==> src/rtl/des_key_scheduler.sv <==
// des_key_scheduler: steps the DES C||D key register once per round and emits PC-2 subkeys over valid/ready.
// Build option: define DES_DECRYPT_EN to add the decrypt port (reverse-order schedule K16..K1).
module des_key_scheduler #(
    parameter int KEY_W    = 56,
    parameter int SUBKEY_W = 48,
    parameter int ROUNDS   = 16
) (
    input  logic                clk,
    input  logic                rst,
    input  logic                start,
    input  logic                abort,
    input  logic [KEY_W-1:0]    key_in,
`ifdef DES_DECRYPT_EN
    input  logic                decrypt,
`endif
    input  logic                key_ready,
    output logic [SUBKEY_W-1:0] round_key,
    output logic [4:0]          round_idx,
    output logic                key_valid,
    output logic                busy,
    output logic                done
);

    localparam int         HALF = KEY_W / 2;
    localparam logic [4:0] LAST = 5'(ROUNDS);

    typedef enum logic {IDLE, RUN} state_t;

    state_t           state, state_next;
    logic [KEY_W-1:0] cd, cd_next;
    logic [4:0]       idx_next;
    logic             done_next;
    logic             reverse, reverse_next;
    logic             rev_start;
    logic             transfer;

    function automatic logic single_shift(input logic [4:0] r);
        return (r == 5'd1) || (r == 5'd2) || (r == 5'd9) || (r == 5'd16);
    endfunction

    // Both 28-bit halves rotate independently; bits leaving one end re-enter at the other.
    function automatic logic [KEY_W-1:0] rotl(input logic [KEY_W-1:0] x, input logic one);
        logic [HALF-1:0] hi;
        logic [HALF-1:0] lo;
        hi = x[KEY_W-1:HALF];
        lo = x[HALF-1:0];
        if (one) begin
            hi = {hi[HALF-2:0], hi[HALF-1]};
            lo = {lo[HALF-2:0], lo[HALF-1]};
        end else begin
            hi = {hi[HALF-3:0], hi[HALF-1:HALF-2]};
            lo = {lo[HALF-3:0], lo[HALF-1:HALF-2]};
        end
        return {hi, lo};
    endfunction

    function automatic logic [KEY_W-1:0] rotr(input logic [KEY_W-1:0] x, input logic one);
        logic [HALF-1:0] hi;
        logic [HALF-1:0] lo;
        hi = x[KEY_W-1:HALF];
        lo = x[HALF-1:0];
        if (one) begin
            hi = {hi[0], hi[HALF-1:1]};
            lo = {lo[0], lo[HALF-1:1]};
        end else begin
            hi = {hi[1:0], hi[HALF-1:2]};
            lo = {lo[1:0], lo[HALF-1:2]};
        end
        return {hi, lo};
    endfunction

    // Standard PC-2 table; table bit n (1 = leftmost) is k[56-n].
    function automatic logic [SUBKEY_W-1:0] pc2(input logic [KEY_W-1:0] k);
        return {k[42], k[39], k[45], k[32], k[55], k[51],
                k[53], k[28], k[41], k[50], k[35], k[46],
                k[33], k[37], k[44], k[52], k[30], k[48],
                k[40], k[49], k[29], k[36], k[43], k[54],
                k[15], k[4],  k[25], k[19], k[9],  k[1],
                k[26], k[16], k[5],  k[11], k[23], k[8],
                k[12], k[7],  k[17], k[0],  k[22], k[3],
                k[10], k[14], k[6],  k[20], k[27], k[24]};
    endfunction

`ifdef DES_DECRYPT_EN
    assign rev_start = decrypt;
`else
    assign rev_start = 1'b0;
`endif

    assign key_valid = (state == RUN);
    assign busy      = (state == RUN);
    assign transfer  = key_valid & key_ready;
    assign round_key = pc2(cd);

    always_comb begin
        state_next   = state;
        cd_next      = cd;
        idx_next     = round_idx;
        done_next    = 1'b0;
        reverse_next = reverse;
        case (state)
            IDLE: begin
                if (start) begin
                    state_next   = RUN;
                    reverse_next = rev_start;
                    // Decrypt starts at K16, whose C||D equals the loaded key (total shift is 28).
                    if (rev_start) begin
                        cd_next  = key_in;
                        idx_next = LAST;
                    end else begin
                        cd_next  = rotl(key_in, 1'b1);
                        idx_next = 5'd1;
                    end
                end
            end
            RUN: begin
                if (abort) begin
                    state_next = IDLE;
                    idx_next   = '0;
                end else if (transfer) begin
                    if (round_idx == (reverse ? 5'd1 : LAST)) begin
                        state_next = IDLE;
                        idx_next   = '0;
                        done_next  = 1'b1;
                    end else if (reverse) begin
                        cd_next  = rotr(cd, single_shift(round_idx));
                        idx_next = round_idx - 5'd1;
                    end else begin
                        cd_next  = rotl(cd, single_shift(round_idx + 5'd1));
                        idx_next = round_idx + 5'd1;
                    end
                end
            end
            default: state_next = IDLE;
        endcase
    end

    always_ff @(posedge clk or posedge rst) begin
        if (rst) begin
            state     <= IDLE;
            cd        <= '0;
            round_idx <= '0;
            done      <= 1'b0;
            reverse   <= 1'b0;
        end else begin
            state     <= state_next;
            cd        <= cd_next;
            round_idx <= idx_next;
            done      <= done_next;
            reverse   <= reverse_next;
        end
    end

endmodule

==> config.mk <==
export PLATFORM = ihp-sg13g2
export DESIGN_NAME = des_key_scheduler
export DESIGN_NICKNAME = d
export VERILOG_FILES = /design/src/rtl/des_key_scheduler.sv
export SDC_FILE = /design/constraint.sdc
export NUM_CORES = 1
export LEC_CHECK = 0
export ABC_AREA = 1
export BUFFER_PORTS_ARGS = -buffer_cell sg13g2_buf_2
export CAP_MARGIN = 20
export CORE_UTILIZATION = 45
export CTS_BUF_LIST = sg13g2_buf_4
export DETAILED_ROUTE_END_ITERATION = 16
export PLACE_DENSITY = 0.69
export SLEW_MARGIN = 20
export SYNTH_ARGS = -nofsm -noshare
export SYNTH_HDL_FRONTEND = slang
export SYNTH_SLANG_ARGS = --single-unit
==> constraint.sdc <==
create_clock -name clk -period 2.4 [get_ports clk]
set_input_delay 0.12 -clock clk [delete_from_list [all_inputs] [get_ports clk]]
set_output_delay 0.12 -clock clk [all_outputs]
set_load 0.01 [all_outputs]
# After elaboration in Yosys (flattened, before gate mapping)
# Index checks and enable logic that the tools add are counted.
totals:
  reg_bits: 63
  input_bits: 61
  word_cells: 43
classes:
  add_sub_neg: 1
  eq_ne: 10
  n_mux: 21
  bitwise_logic: 2
  n_reduce_logical: 5
ops:
  columns: ["cell", "count"]
  rows:
  - ["$mux 56", 4]
  - ["$pmux 56 s2", 1]
  - ["$mux 28", 2]
  - ["$mux 5", 4]
  - ["$eq 5x5->1 const B", 2]
  - ["$pmux 5 s2", 1]
  - ["$mux 1", 8]
  - ["$ne 2x2->1 const B", 3]
  - ["$add 5x1->5 const B", 1]
  - ["$eq 5x1->1 const B", 1]
  - ["$eq 5x2->1 const B", 1]
  - ["$eq 5x4->1 const B", 1]
  - ["$reduce_and 4->1", 1]
  - ["$logic_or 1x1->1", 3]
  - ["$ne 3x2->1 const B", 1]
  - ["$ne 2x1->1 const B", 1]
  - ["$pmux 1 s2", 1]
  - ["$reduce_and 2->1", 1]
  - ["$and 1x1->1", 1]
  - ["$not 1->1", 1]

# Longest topological paths before layout
# Gate-level depths: netlist of run 1.
logic_depth:
  word_depth: 10
  mapped_depth: 11

# Worst setup path after synthesis of run 1
# OpenSTA, ideal clock, no wires.
synth_timing:
  kind: "flip-flop to flip-flop"
  start: "reg round_idx[0]"
  end: "reg cd[25]"
  setup_ps: 124
  arrival_ps: 936
  required_time_ps: 2276
  path_slack_ps: 1341
  stages_incl_launch_ff: 10
  synth_period_minus_slack_ps: 1059
  path_cell_list: "dfrbpq_1 > nand2_2 > nor2b_2 > nand3_1 > nand2_2 > buf_4 > buf_4 > nand3_1 > nand3_1 > a21oi_1"
synth_between:
  elab_chain_len: 10
  elab_cells_between_ends: 16
  cone_classes: "add/sub (1); eq/ne (6); mux (5); reduce/logical (4)"
synth_rtl:
  columns: ["item", "line_no", "rtl"]
  rows:
  - ["from (decl)", "18", "output logic [4:0] round_idx,"]
  - ["from (signal assigned)", "148", "round_idx <= idx_next;"]
  - ["$add 5x1->5", "129", "cd_next = rotl(cd, single_shift(round_idx + 5'd1));"]
  - ["$eq 5x1->1 / $eq 5x2->1 (equally long branches)", "38", "return (r == 5'd1) || (r == 5'd2) || (r == 5'd9) || (r == 5'd16);"]
  - ["$logic_or 1x1->1 (3 in series)", "38", null]
  - ["$mux 28", "47", "if (one) begin"]
  - ["$mux 56", "121", "if (round_idx == (reverse ? 5'd1 : LAST)) begin"]
  - ["$mux 56", "120", "end else if (transfer) begin"]
  - ["$mux 56", "117", "if (abort) begin"]
  - ["$pmux 56 s2", "101", "case (state)"]
  - ["to (signal assigned)", "147", "cd <= cd_next;"]
  - ["to (decl)", "30", "logic [KEY_W-1:0] cd, cd_next;"]
# Parallel ways exist; a longest one is shown, timed or not. The select of a mux whose other input is x is not followed.
# A chain may end at the register's enable or synchronous reset.

# Worst setup path after layout of run 1
layout_timing:
  start: "reg round_idx[0]"
  end: "reg cd[18]"
# The elaborated chain is that of the path after synthesis.

==> results of run 1 <==
through the flow:
step	setup slack [ns]	hold slack, ns	std cells	utilization, %
floorplan	0.968	0.264	600	-
global placement	0.950	0.292	692	50.1
detailed placement	0.850	0.293	692	50.1
CTS	0.845	0.0565	710	51.6
global route	0.673	0.0413	710	51.6
finish	0.815	0.0715	710	51.6
routing by layer:
layer / vias up / share of wire (%) / global-route usage [%]
Metal1: 2235 / - / -
Metal2: 1964 / 53 / 22.2
Metal3: 125 / 44 / 13.9
Metal4: 2 / 3.1 / 0.0338
Metal5: - / 0.028 / 0
flip-flops by register name, summed over array words and instances (netlist names):
name and flops:
cd 56, round_idx 5, busy 1, done 1
layout make-up:
class / count / share of cell area [%]
Multi-Input combinational cell: 371 / 38.2
Sequential cell: 63 / 35.9
Timing Repair Buffer: 190 / 18.5
Inverter: 68 / 4.37
Clock buffer: 17 / 2.87
Clock inverter: 1 / 0.0633
report_power, final:
part	switching [mW]	total (mW)	internal, mW
clock	0.248	0.506	0.258
sequential	0.168	2.01	1.84
combinational	0.683	1.15	0.470
total	1.10	3.67	2.57
worst min-delay path, stage by stage:
cell and delay [ns]:
buf_2 0.06, a22oi_1 0.08, a21oi_1 0.06
Yosys cell counts (all sizes together) (5+ instances only):
cell    number
nand3      115
buf         98
nand2       71
inv         68
dfrbpq      63
nor2        60
a21oi       58
a22oi       57
o21ai        5
cell families (layout without fill, tap and decap cells):
| family | count (synthesis) | in the layout | share of synthesized area [%] |
|---|---|---|---|
| buffers and inverters | 166 | 276 | 16.5 |
| AND/OR/NAND/NOR | 249 | 249 | 27.1 |
| flip-flops | 63 | 63 | 40.5 |
| AO/OA/AOI/OAI | 121 | 121 | 15.8 |
| XOR/XNOR | 1 | 1 | 0.190 |
worst paths after layout:
kind	slack [ns]	depth (start not counted)	endpoint
setup / recovery	0.81	10	cd[18]$_DFFE_PP0P_
hold / removal	0.07	3	cd[52]$_DFFE_PP0P_
setup reg to reg	0.81	10	cd[18]$_DFFE_PP0P_
hold reg to reg	0.31	2	cd[2]$_DFFE_PP0P_
max in group asynchronous	1.62	4	cd[9]$_DFFE_PP0P_
min in group asynchronous	0.26	2	busy$_DFF_PP0_
==> summary.md, run 1 <==
| Metric | Value |
|---|---|
| Critical path's top delay family | `simple AND/OR/NAND/NOR gates` |
| Buffer levels on the longest clock path | `2` |
| F_max | `631 MHz` |
| Commonest non-fill, non-tap cell in the layout | `buf_2` |
| Overall Global Routing Usage | `8.80%` |
| Yosys warnings | `1` |
| Initial Util | `45.8%` |
| Placed cell area | `8340 um2` |
| #FFs+latches synth | `63` |
| Area share of the largest cell type after synthesis | `40.5%` |
| Gr ovfl total | `0` |
| CTS tree | `done` |
| Cell area after layout | `8590 um2` |
| First-pass GRT wire length | `27400 um` |
| Final setup TNS | `0 ns` |
| Cts hold-fix bufs | `0` |
| Commonest cells after routing, fill and taps aside | `buf_2, nand3_1, buf_1` |
| Largest area contributor in the netlist | `dfrbpq_1` |
| Power Density | `427 nW/um2` |
| Storage cell area | `3090 um2` |
| Final hold violations | `0` |
| Worst clock skew | `0.00487 ns` |
| Drt initial violations | `275` |
| Leakage power | `539 nW` |
| Htree depth | `4` |
| RSZ-0062 raised after global routing | `false` |
| Cells after synthesis | `600` |
| Worst r2r src | `round_idx[0]$_DFFE_PP0P_` |
| # fillers | `1015` |
| Max Slew Vio Count | `0` |
| Max-fanout violation count | `1` |
| Hold WC Path Type | `in2reg` |
| Cell Area, Synth | `7630 um2` |
| Cells along the critical path | `nand2_2, nor2b_2, nand3_1, nand2_2, buf_1, buf_1, buf_1, nand3_1, nand3_1, a21oi_1` |
| Violated checks | `fanout limit` |
| Worst-path clk slew | `0.04 ns` |
| Residual DRC | `0` |
| Final setup vio count | `0` |
| WL final | `17800 um` |
| Worst setup SP type | `flop` |
| Yosys cell types | `20` |
| Gp weighted congestion | `0.543` |
| Hold Path Origin | `key_in[51]` |
| Tot Pwr | `3.67 mW` |
| Slowest-stage cell, CP | `dfrbpq_1` |
| Worst setup EP type | `flop` |
| Post-synthesis sequential area ratio | `40.5%` |
| Num CTS Buffers | `17` |
| Die X | `165 um` |
| Critical path's largest stage delay | `0.24 ns` |
| Post-Syn Nets | `661` |
| Min Tclk post-route | `1.59 ns` |
| Later-pin clock latency in the skew report | `0.28 ns` |
| Vias in the first global route | `4354` |
| Worst Path Buf+Inv | `3` |
| ANT cells | `0` |
| Root Buffer | `buf_4` |
| Port Buffer Count | `116` |
| Metal2 WL | `9330 um` |
| Area of the multi-input gates | `3290 um2` |
| WL/cell | `25.0 um` |
| Post-CTS sizing | `0` |
| DRT Pass-1 Iters | `4` |
| Max IR drop VDD | `4.14 mV` |
| Post-CTS Setup Repair Bufs | `0` |
| Fraction of layout cells with a size suffix above 1 | `20.6%` |
| Maxcap violations | `0` |
| Ports | `117` |
| Largest net degree at the start of global routing | `17` |
| Core area | `16700 um2` |
| Vias per cell | `6.09` |
| Worst Tran Pin Value | `0.250 ns` |
| DR vias | `4326` |
| DP Wirelength | `14000 um` |
| Post-route ant nets | `0` |
| Crit. Startpoint | `round_idx[0]$_DFFE_PP0P_` |
| Worst EP required | `2.56 ns` |
| Status | `finished with violations` |
| Ranking of synthesized cells by area | `dfrbpq_1, nand3_1, a22oi_1, a21oi_1, buf_1` |
| Metal4 WL | `559 um` |
| Worst relative slew slack | `90.0%` |
| CP Class | `reg2reg` |
| Taps Inserted | `0` |
| Layout area overhead | `12.6%` |
| CP arrival | `1.74 ns` |
| Metal3 routed WL | `7870 um` |
| Die area | `27300 um2` |
| Top FF cell, synth | `dfrbpq_1` |
| Initial antenna violation count | `0` |
| Final net count | `772` |
| CTS sink cnt | `63` |
| Syn avg cell area | `12.7 um2` |
| Crit share post-route | `66.0%` |
| Crit path max fanout | `8` |
| Die height | `165 um` |
| Row count | `34` |
(Power assumes the default switching activity.)
==> run 2, diff against run 1 <==
- ABC_AREA: 1 -> 0
- PLACE_DENSITY: 0.69 -> 0.72
- clock period: 2.4 -> 1.3 ns (I/O delays scaled with it)
==> summary.md, run 2 <==
| Metric | Value |
|---|---|
| First-pass GRT wire length | `27000 um (was 27400 um)` |
| Largest area contributor in the netlist | `dfrbpq_1 (unchanged)` |
| CTS tree | `done (unchanged)` |
| Leakage power | `497 nW (was 539 nW)` |
| Worst EP required | `1.46 ns (was 2.56 ns)` |
| Status | `finished with violations (unchanged)` |
| Row count | `33 (was 34)` |
| CTS sink cnt | `63 (unchanged)` |
| Worst setup EP type | `flop (unchanged)` |
| Initial Util | `46.9% (was 45.8%)` |
| Max IR drop VDD | `8.17 mV (was 4.14 mV)` |
| Maxcap violations | `0 (unchanged)` |
| Worst-path clk slew | `0.04 ns (about the same)` |
| Num CTS Buffers | `17 (unchanged)` |
| F_max | `821 MHz (was 631 MHz)` |
| Placed cells | `642 (was 692)` |
| Later-pin clock latency in the skew report | `0.28 ns (about the same)` |
| Root Buffer | `buf_4 (unchanged)` |
| Commonest cells after routing, fill and taps aside | `o21ai_1, buf_2, buf_1 (was buf_2, nand3_1, buf_1)` |
| Largest regs | `cd x56, round_idx x5 (unchanged)` |
| Ports | `117 (unchanged)` |
| Cells along the critical path | `and4_1, a21oi_2, buf_4, buf_1, buf_2, o21ai_1, a21oi_1, o21ai_1 (was nand2_2, nor2b_2, nand3_1, nand2_2, buf_1, buf_1, buf_1, nand3_1, nand3_1, a21oi_1)` |
| Crit share post-route | `93.7% (was 66.0%)` |
| Synth top cells by count | `o21ai_1, buf_1, dfrbpq_1 (was nand3_1, buf_1, inv_1)` |
| Syn avg cell area | `14.0 um2 (was 12.7 um2)` |
| Metal2 WL | `9070 um (was 9330 um)` |
| Most flop-heavy register | `cd (unchanged)` |
| Residual DRC | `0 (unchanged)` |
| Vias in the first global route | `4063 (was 4354)` |
| Most frequent cell on the critical path | `o21ai_1` |
| Slowest-stage cell, CP | `dfrbpq_2 (was dfrbpq_1)` |
| Ranking of synthesized cells by area | `dfrbpq_1, o21ai_1, nand2b_1, buf_1, nand2_1 (was dfrbpq_1, nand3_1, a22oi_1, a21oi_1, buf_1)` |
| Worst relative slew slack | `90.1% (was 90.0%)` |
| Fin cells | `692 (was 710)` |
| ANT cells | `0 (unchanged)` |
| Power Density | `747 nW/um2 (was 427 nW/um2)` |
| Die area | `27100 um2 (was 27300 um2)` |
| Taps Inserted | `0 (unchanged)` |
| WL final | `17500 um (was 17800 um)` |
| Buffer levels on the longest clock path | `2 (unchanged)` |
| Area share of the largest cell type after synthesis | `40.8% (was 40.5%)` |
| Worst clock skew | `0.00782 ns (was 0.00487 ns)` |
| Switching Fraction | `29.8% (was 30.0%)` |
| Hold WC Path Type | `in2reg (unchanged)` |
| Initial antenna violation count | `0 (unchanged)` |
| Fraction of layout cells with a size suffix above 1 | `26.9% (was 20.6%)` |
| Clock share of power | `13.8% (about the same)` |
| DR vias | `4188 (was 4326)` |
| Post-route ant nets | `0 (unchanged)` |
| Critical path's largest stage delay | `0.22 ns (was 0.24 ns)` |
| Port Buffer Count | `116 (unchanged)` |
| Die X | `165 um (about the same)` |
| Place WS | `-0.0135 ns (was 0.850 ns)` |
| Top FF cell, synth | `dfrbpq_1 (unchanged)` |
| Cell Area, Synth | `7560 um2 (was 7630 um2)` |
| Min Tclk post-route | `1.22 ns (was 1.59 ns)` |
| Post-Syn Nets | `599 (was 661)` |
| Crit path max fanout | `8 (unchanged)` |
| R2R Setup Slk | `0.08 ns (was 0.81 ns)` |
| Share of power burned in registers | `56.5% (was 54.7%)` |
| Yosys cell types | `25 (was 20)` |
| Worst Slack Setup Final | `0.0817 ns (was 0.815 ns)` |
| Layout area overhead | `21.0% (was 12.6%)` |
| Most numerous cell in the Yosys netlist | `o21ai_1 (was nand3_1)` |
| Internal | `4.80 mW (was 2.57 mW)` |
| Final hold violations | `0 (unchanged)` |
| Final setup vio count | `0 (unchanged)` |
| WL/cell | `25.3 um (was 25.0 um)` |
| CP arrival | `1.37 ns (was 1.74 ns)` |
| Core area | `16100 um2 (was 16700 um2)` |
| Violated checks | `fanout limit (unchanged)` |
| # fillers | `902 (was 1015)` |
| DP Wirelength | `13700 um (was 14000 um)` |
| Worst Tran Pin Value | `0.248 ns (was 0.250 ns)` |
| Final net count | `754 (was 772)` |
| Drt initial violations | `268 (was 275)` |
| Combinational share of power | `29.6% (was 31.5%)` |
| Gp weighted congestion | `0.527 (was 0.543)` |
| Htree depth | `4 (unchanged)` |
| Commonest non-fill, non-tap cell in the layout | `o21ai_1 (was buf_2)` |
| Die height | `165 um (about the same)` |
| Yosys warnings | `1 (unchanged)` |
| Largest net degree at the start of global routing | `17 (unchanged)` |
| Metal4 WL | `606 um (was 559 um)` |
| Metal3 routed WL | `7810 um (was 7870 um)` |
| Max Slew Vio Count | `0 (unchanged)` |
| Overall Global Routing Usage | `8.75% (was 8.80%)` |
| Max FFs per register | `56 (unchanged)` |
| #FFs+latches synth | `63 (unchanged)` |
| Max-fanout violation count | `1 (unchanged)` |
| Gr ovfl total | `0 (unchanged)` |
| Worst setup SP type | `flop (unchanged)` |
| DRT Pass-1 Iters | `4 (unchanged)` |
| CP Class | `reg2reg (unchanged)` |
| Vias per cell | `6.05 (was 6.09)` |
| Post-synthesis sequential area ratio | `40.8% (was 40.5%)` |
| Switching pwr | `2.03 mW (was 1.10 mW)` |
| Cells after synthesis | `538 (was 600)` |
==> run 2: worst paths after layout <==
kind | startpoint | to | cells after the start
worst max-delay path | round_idx[2]$_DFFE_PP0P_ | cd[30]$_DFFE_PP0P_ | 8
worst min register to register | cd[34]$_DFFE_PP0P_ | cd[34]$_DFFE_PP0P_ | 2
max in group asynchronous | rst | cd[48]$_DFFE_PP0P_ | 4
min in group asynchronous | rst | cd[43]$_DFFE_PP0P_ | 2
worst min-delay path | key_in[49] | cd[50]$_DFFE_PP0P_ | 3
worst max register to register | round_idx[2]$_DFFE_PP0P_ | cd[30]$_DFFE_PP0P_ | 8
==> run 2: routing by layer <==
metal | vias up | share of wire (%) | global-route usage (%)
Metal1 | 2153 | - | -
Metal2 | 1908 | 52 | 22.4
Metal3 | 127 | 45 | 13.5
Metal4 | 0 | 3.5 | 0.0507
Metal5 | - | 0 | 0
==> run 2: repair_timing <==
| item | in CTS | in global routing |
|---|---|---|
| endpoints found under the setup margin | 1 | 45 |
| gates cloned | 0 | 0 |
| pin swaps | 1 | 3 |
| hold buffers | 27 | 3 |
| setup buffers | 0 | 2 |
| hold endpoints to repair | 27 | 3 |
| resized for setup | 1 | 5 |
==> run 2: stage by stage <==
| stage | area [um2] | util [%] | hold slack, ns | TNS, ns | power [mW] |
|---|---|---|---|---|---|
| global route | 9150 | 56.8 | 0.000459 | -0.0130 | 7.24 |
| floorplan | 7560 | - | 0.187 | 0 | 5.22 |
| finish | 9150 | 56.8 | 0.0147 | 0 | 6.83 |
| detailed placement | 8370 | 52.0 | 0.277 | -0.0135 | 5.86 |
| CTS | 9060 | 56.3 | 0.00332 | 0 | 6.85 |
| global placement | 8370 | 52.0 | 0.271 | 0 | 5.79 |
==> run 2: final cells by class <==
class                           instances  area, um2  area share, %
Clock inverter                          1       5.44         0.0595
Sequential cell                        63       3090           33.8
Inverter                                4       23.6          0.258
Multi-Input combinational cell        374       3430           37.5
Clock buffer                           17        247           2.70
Timing Repair Buffer                  233       2350           25.7
==> run 2: cell families after synthesis <==
| group | count (synthesis) | synth area share, % |
|---|---|---|
| simple gates | 136 | 15.1 |
| buf+inv | 101 | 13.8 |
| compound gates | 238 | 30.3 |
| flops | 63 | 40.8 |
==> run 2: worst max-delay path, delay by kind of cell (launching register included) <==
| family | cells | cell delay [ns] |
|---|---|---|
| AOI/OAI and AO/OA | 4 | 0.35 |
| and+or+nand+nor | 1 | 0.21 |
| DFF | 1 | 0.22 |
| buffers and inverters | 3 | 0.30 |
==> run 2: power groups by stage <==
stage | sequential (mW) | combinational, mW | clock (mW)
floorplan | 3.72 | 1.50 | 0
global placement | 3.87 | 1.91 | 0
detailed placement | 3.89 | 1.97 | 0
CTS | 3.86 | 2.03 | 0.965
global route | 3.94 | 2.26 | 1.04
finish | 3.86 | 2.02 | 0.945
==> run 3, diff against run 2 <==
- RECOVER_POWER: default -> 100
==> summary.md, run 3 (same netlist as run 2, synthesis figures left out) <==
| Metric | Value |
|---|---|
| Status | `finished with violations (unchanged)` |
| Violated checks | `fanout limit (unchanged)` |
| Final net count | `754 (unchanged)` |
| DR vias | `4150 (was 4188)` |
| Core area | `16100 um2 (unchanged)` |
| ANT cells | `0 (unchanged)` |
| Later-pin clock latency in the skew report | `0.29 ns (was 0.28 ns)` |
| Worst EP required | `1.46 ns (about the same)` |
| Initial antenna violation count | `0 (unchanged)` |
| WL final | `17400 um (was 17500 um)` |
| WL/cell | `25.2 um (was 25.3 um)` |
| Worst setup SP type | `flop (unchanged)` |
| Vias per cell | `6.00 (was 6.05)` |
| DP Wirelength | `13700 um (unchanged)` |
| Ports | `117 (unchanged)` |
| Critical path's largest stage delay | `0.22 ns (about the same)` |
| Worst clock skew | `0.00734 ns (was 0.00782 ns)` |
| Die area | `27100 um2 (unchanged)` |
| Layout area overhead | `19.4% (was 21.0%)` |
| Largest net degree at the start of global routing | `17 (unchanged)` |
| Placed cells | `642 (unchanged)` |
| CP arrival | `1.38 ns (was 1.37 ns)` |
| Fraction of layout cells with a size suffix above 1 | `18.2% (was 26.9%)` |
| CP Class | `reg2reg (unchanged)` |
| Post-route ant nets | `0 (unchanged)` |
| First-pass GRT wire length | `27000 um (unchanged)` |
| Min Tclk post-route | `1.22 ns (about the same)` |
| R2R Setup Slk | `0.08 ns (about the same)` |
| Largest regs | `cd x56, round_idx x5 (unchanged)` |
| Most flop-heavy register | `cd (unchanged)` |
| Worst relative slew slack | `90.2% (was 90.1%)` |
| Htree depth | `4 (unchanged)` |
| Vias in the first global route | `4063 (unchanged)` |
| Buffer levels on the longest clock path | `2 (unchanged)` |
| Power Density | `744 nW/um2 (was 747 nW/um2)` |
| Row count | `33 (unchanged)` |
| Max Slew Vio Count | `0 (unchanged)` |
| Taps Inserted | `0 (unchanged)` |
| Port Buffer Count | `116 (unchanged)` |
| Worst setup EP type | `flop (unchanged)` |
| Num CTS Buffers | `17 (unchanged)` |
| Overall Global Routing Usage | `8.75% (unchanged)` |
| Leakage power | `496 nW (was 497 nW)` |
| Drt initial violations | `289 (was 268)` |
| Worst hold slack | `0.0109 ns (was 0.0147 ns)` |
| Max FFs per register | `56 (unchanged)` |
| Tot Pwr | `6.72 mW (was 6.83 mW)` |
| Commonest cells after routing, fill and taps aside | `o21ai_1, buf_1, buf_2 (was o21ai_1, buf_2, buf_1)` |
| Commonest non-fill, non-tap cell in the layout | `o21ai_1 (unchanged)` |
| Gr ovfl total | `0 (unchanged)` |
| Crit path max fanout | `8 (unchanged)` |
| Residual DRC | `0 (unchanged)` |
| Initial Util | `46.9% (unchanged)` |
| Hold WC Path Type | `in2reg (unchanged)` |
| Fin cells | `692 (unchanged)` |
| Slowest-stage cell, CP | `dfrbpq_2 (unchanged)` |
| CTS sink cnt | `63 (unchanged)` |
| Max-fanout violation count | `1 (unchanged)` |
| Crit share post-route | `94.1% (was 93.7%)` |
| Root Buffer | `buf_4 (unchanged)` |
| Worst Hold Path Cells | `3 (unchanged)` |
| Gp weighted congestion | `0.527 (unchanged)` |
| Worst Reg-to-Reg Cells | `8 (unchanged)` |
| Die X | `165 um (unchanged)` |
| Worst-path clk slew | `0.04 ns (about the same)` |
| Max IR drop VDD | `12.2 mV (was 8.17 mV)` |
| Maxcap violations | `0 (unchanged)` |
| DRT Pass-1 Iters | `4 (unchanged)` |
| Final hold violations | `0 (unchanged)` |
| Die height | `165 um (unchanged)` |
| F_max | `818 MHz (was 821 MHz)` |
| Worst Tran Pin Value | `0.246 ns (was 0.248 ns)` |
| Most frequent cell on the critical path | `o21ai_1 (unchanged)` |
| Final setup vio count | `0 (unchanged)` |
| CTS tree | `done (unchanged)` |
| Cells along the critical path | `and4_1, a21oi_2, buf_4, buf_1, buf_2, o21ai_1, a21oi_1, o21ai_1 (unchanged)` |
[run 3: changes by cell type in the layout (fill, tap and decap cells not counted)]
cell	delta
buf_1	+59
buf_2	-57
buf_4	-2
inv_1	+1
inv_2	-1
[run 3: worst paths after layout]
kind / endpoint / start
worst min register to register: cd[34]$_DFFE_PP0P_ / cd[34]$_DFFE_PP0P_
worst min-delay path: cd[50]$_DFFE_PP0P_ / key_in[49]
worst max register to register: cd[30]$_DFFE_PP0P_ / round_idx[2]$_DFFE_PP0P_
min in group asynchronous: cd[43]$_DFFE_PP0P_ / rst
worst max-delay path: cd[30]$_DFFE_PP0P_ / round_idx[2]$_DFFE_PP0P_
max in group asynchronous: cd[15]$_DFFE_PP0P_ / rst
[run 3: timing repair]
item	CTS	global route
hold endpoints to repair	27	3
pin swaps	1	3
endpoints found under the setup margin	1	45
setup buffers	0	2
hold buffers	27	3
resized for setup	1	5
[run 3: power by group]
part	switching, mW	internal, mW
Combinational	1.13	0.789
Clock	0.471	0.477
Sequential	0.427	3.43
Total	2.02	4.69
[run 3: layer usage]
layer	wire length, um	vias to the layer above	GRT usage, %
Metal5	0	-	0
Metal4	664	0	0.0507
Metal3	7770	140	13.5
Metal2	9010	1861	22.4
Metal1	-	2149	-
[run 3: critical path, delay by kind of cell (launching register included)]
family | cells | cell delay, ns
AOI/OAI and AO/OA | 4 | 0.36
buffers and inverters | 3 | 0.30
DFF | 1 | 0.22
and+or+nand+nor | 1 | 0.21
[run 3: final cells by class]
cell class	instances	area [um2]
timing repair buffer	233	2230
fill	932	7080
sequential	63	3090
clock inverter	1	5.44
inverter	4	21.8
multi-input combinational	374	3430
clock buffer	17	247
[run 3: through the flow]
step	area (um2)	TNS [ns]	setup slack (ns)	utilization, %
after floorplan	7560	0	0.201	-
after global placement	8370	0	0.115	52.0
after detailed placement	8370	-0.0135	-0.0135	52.0
after CTS	9060	0	0.0240	56.3
after global routing	9030	-0.0130	-0.0130	56.1
final	9030	0	0.0772	56.1
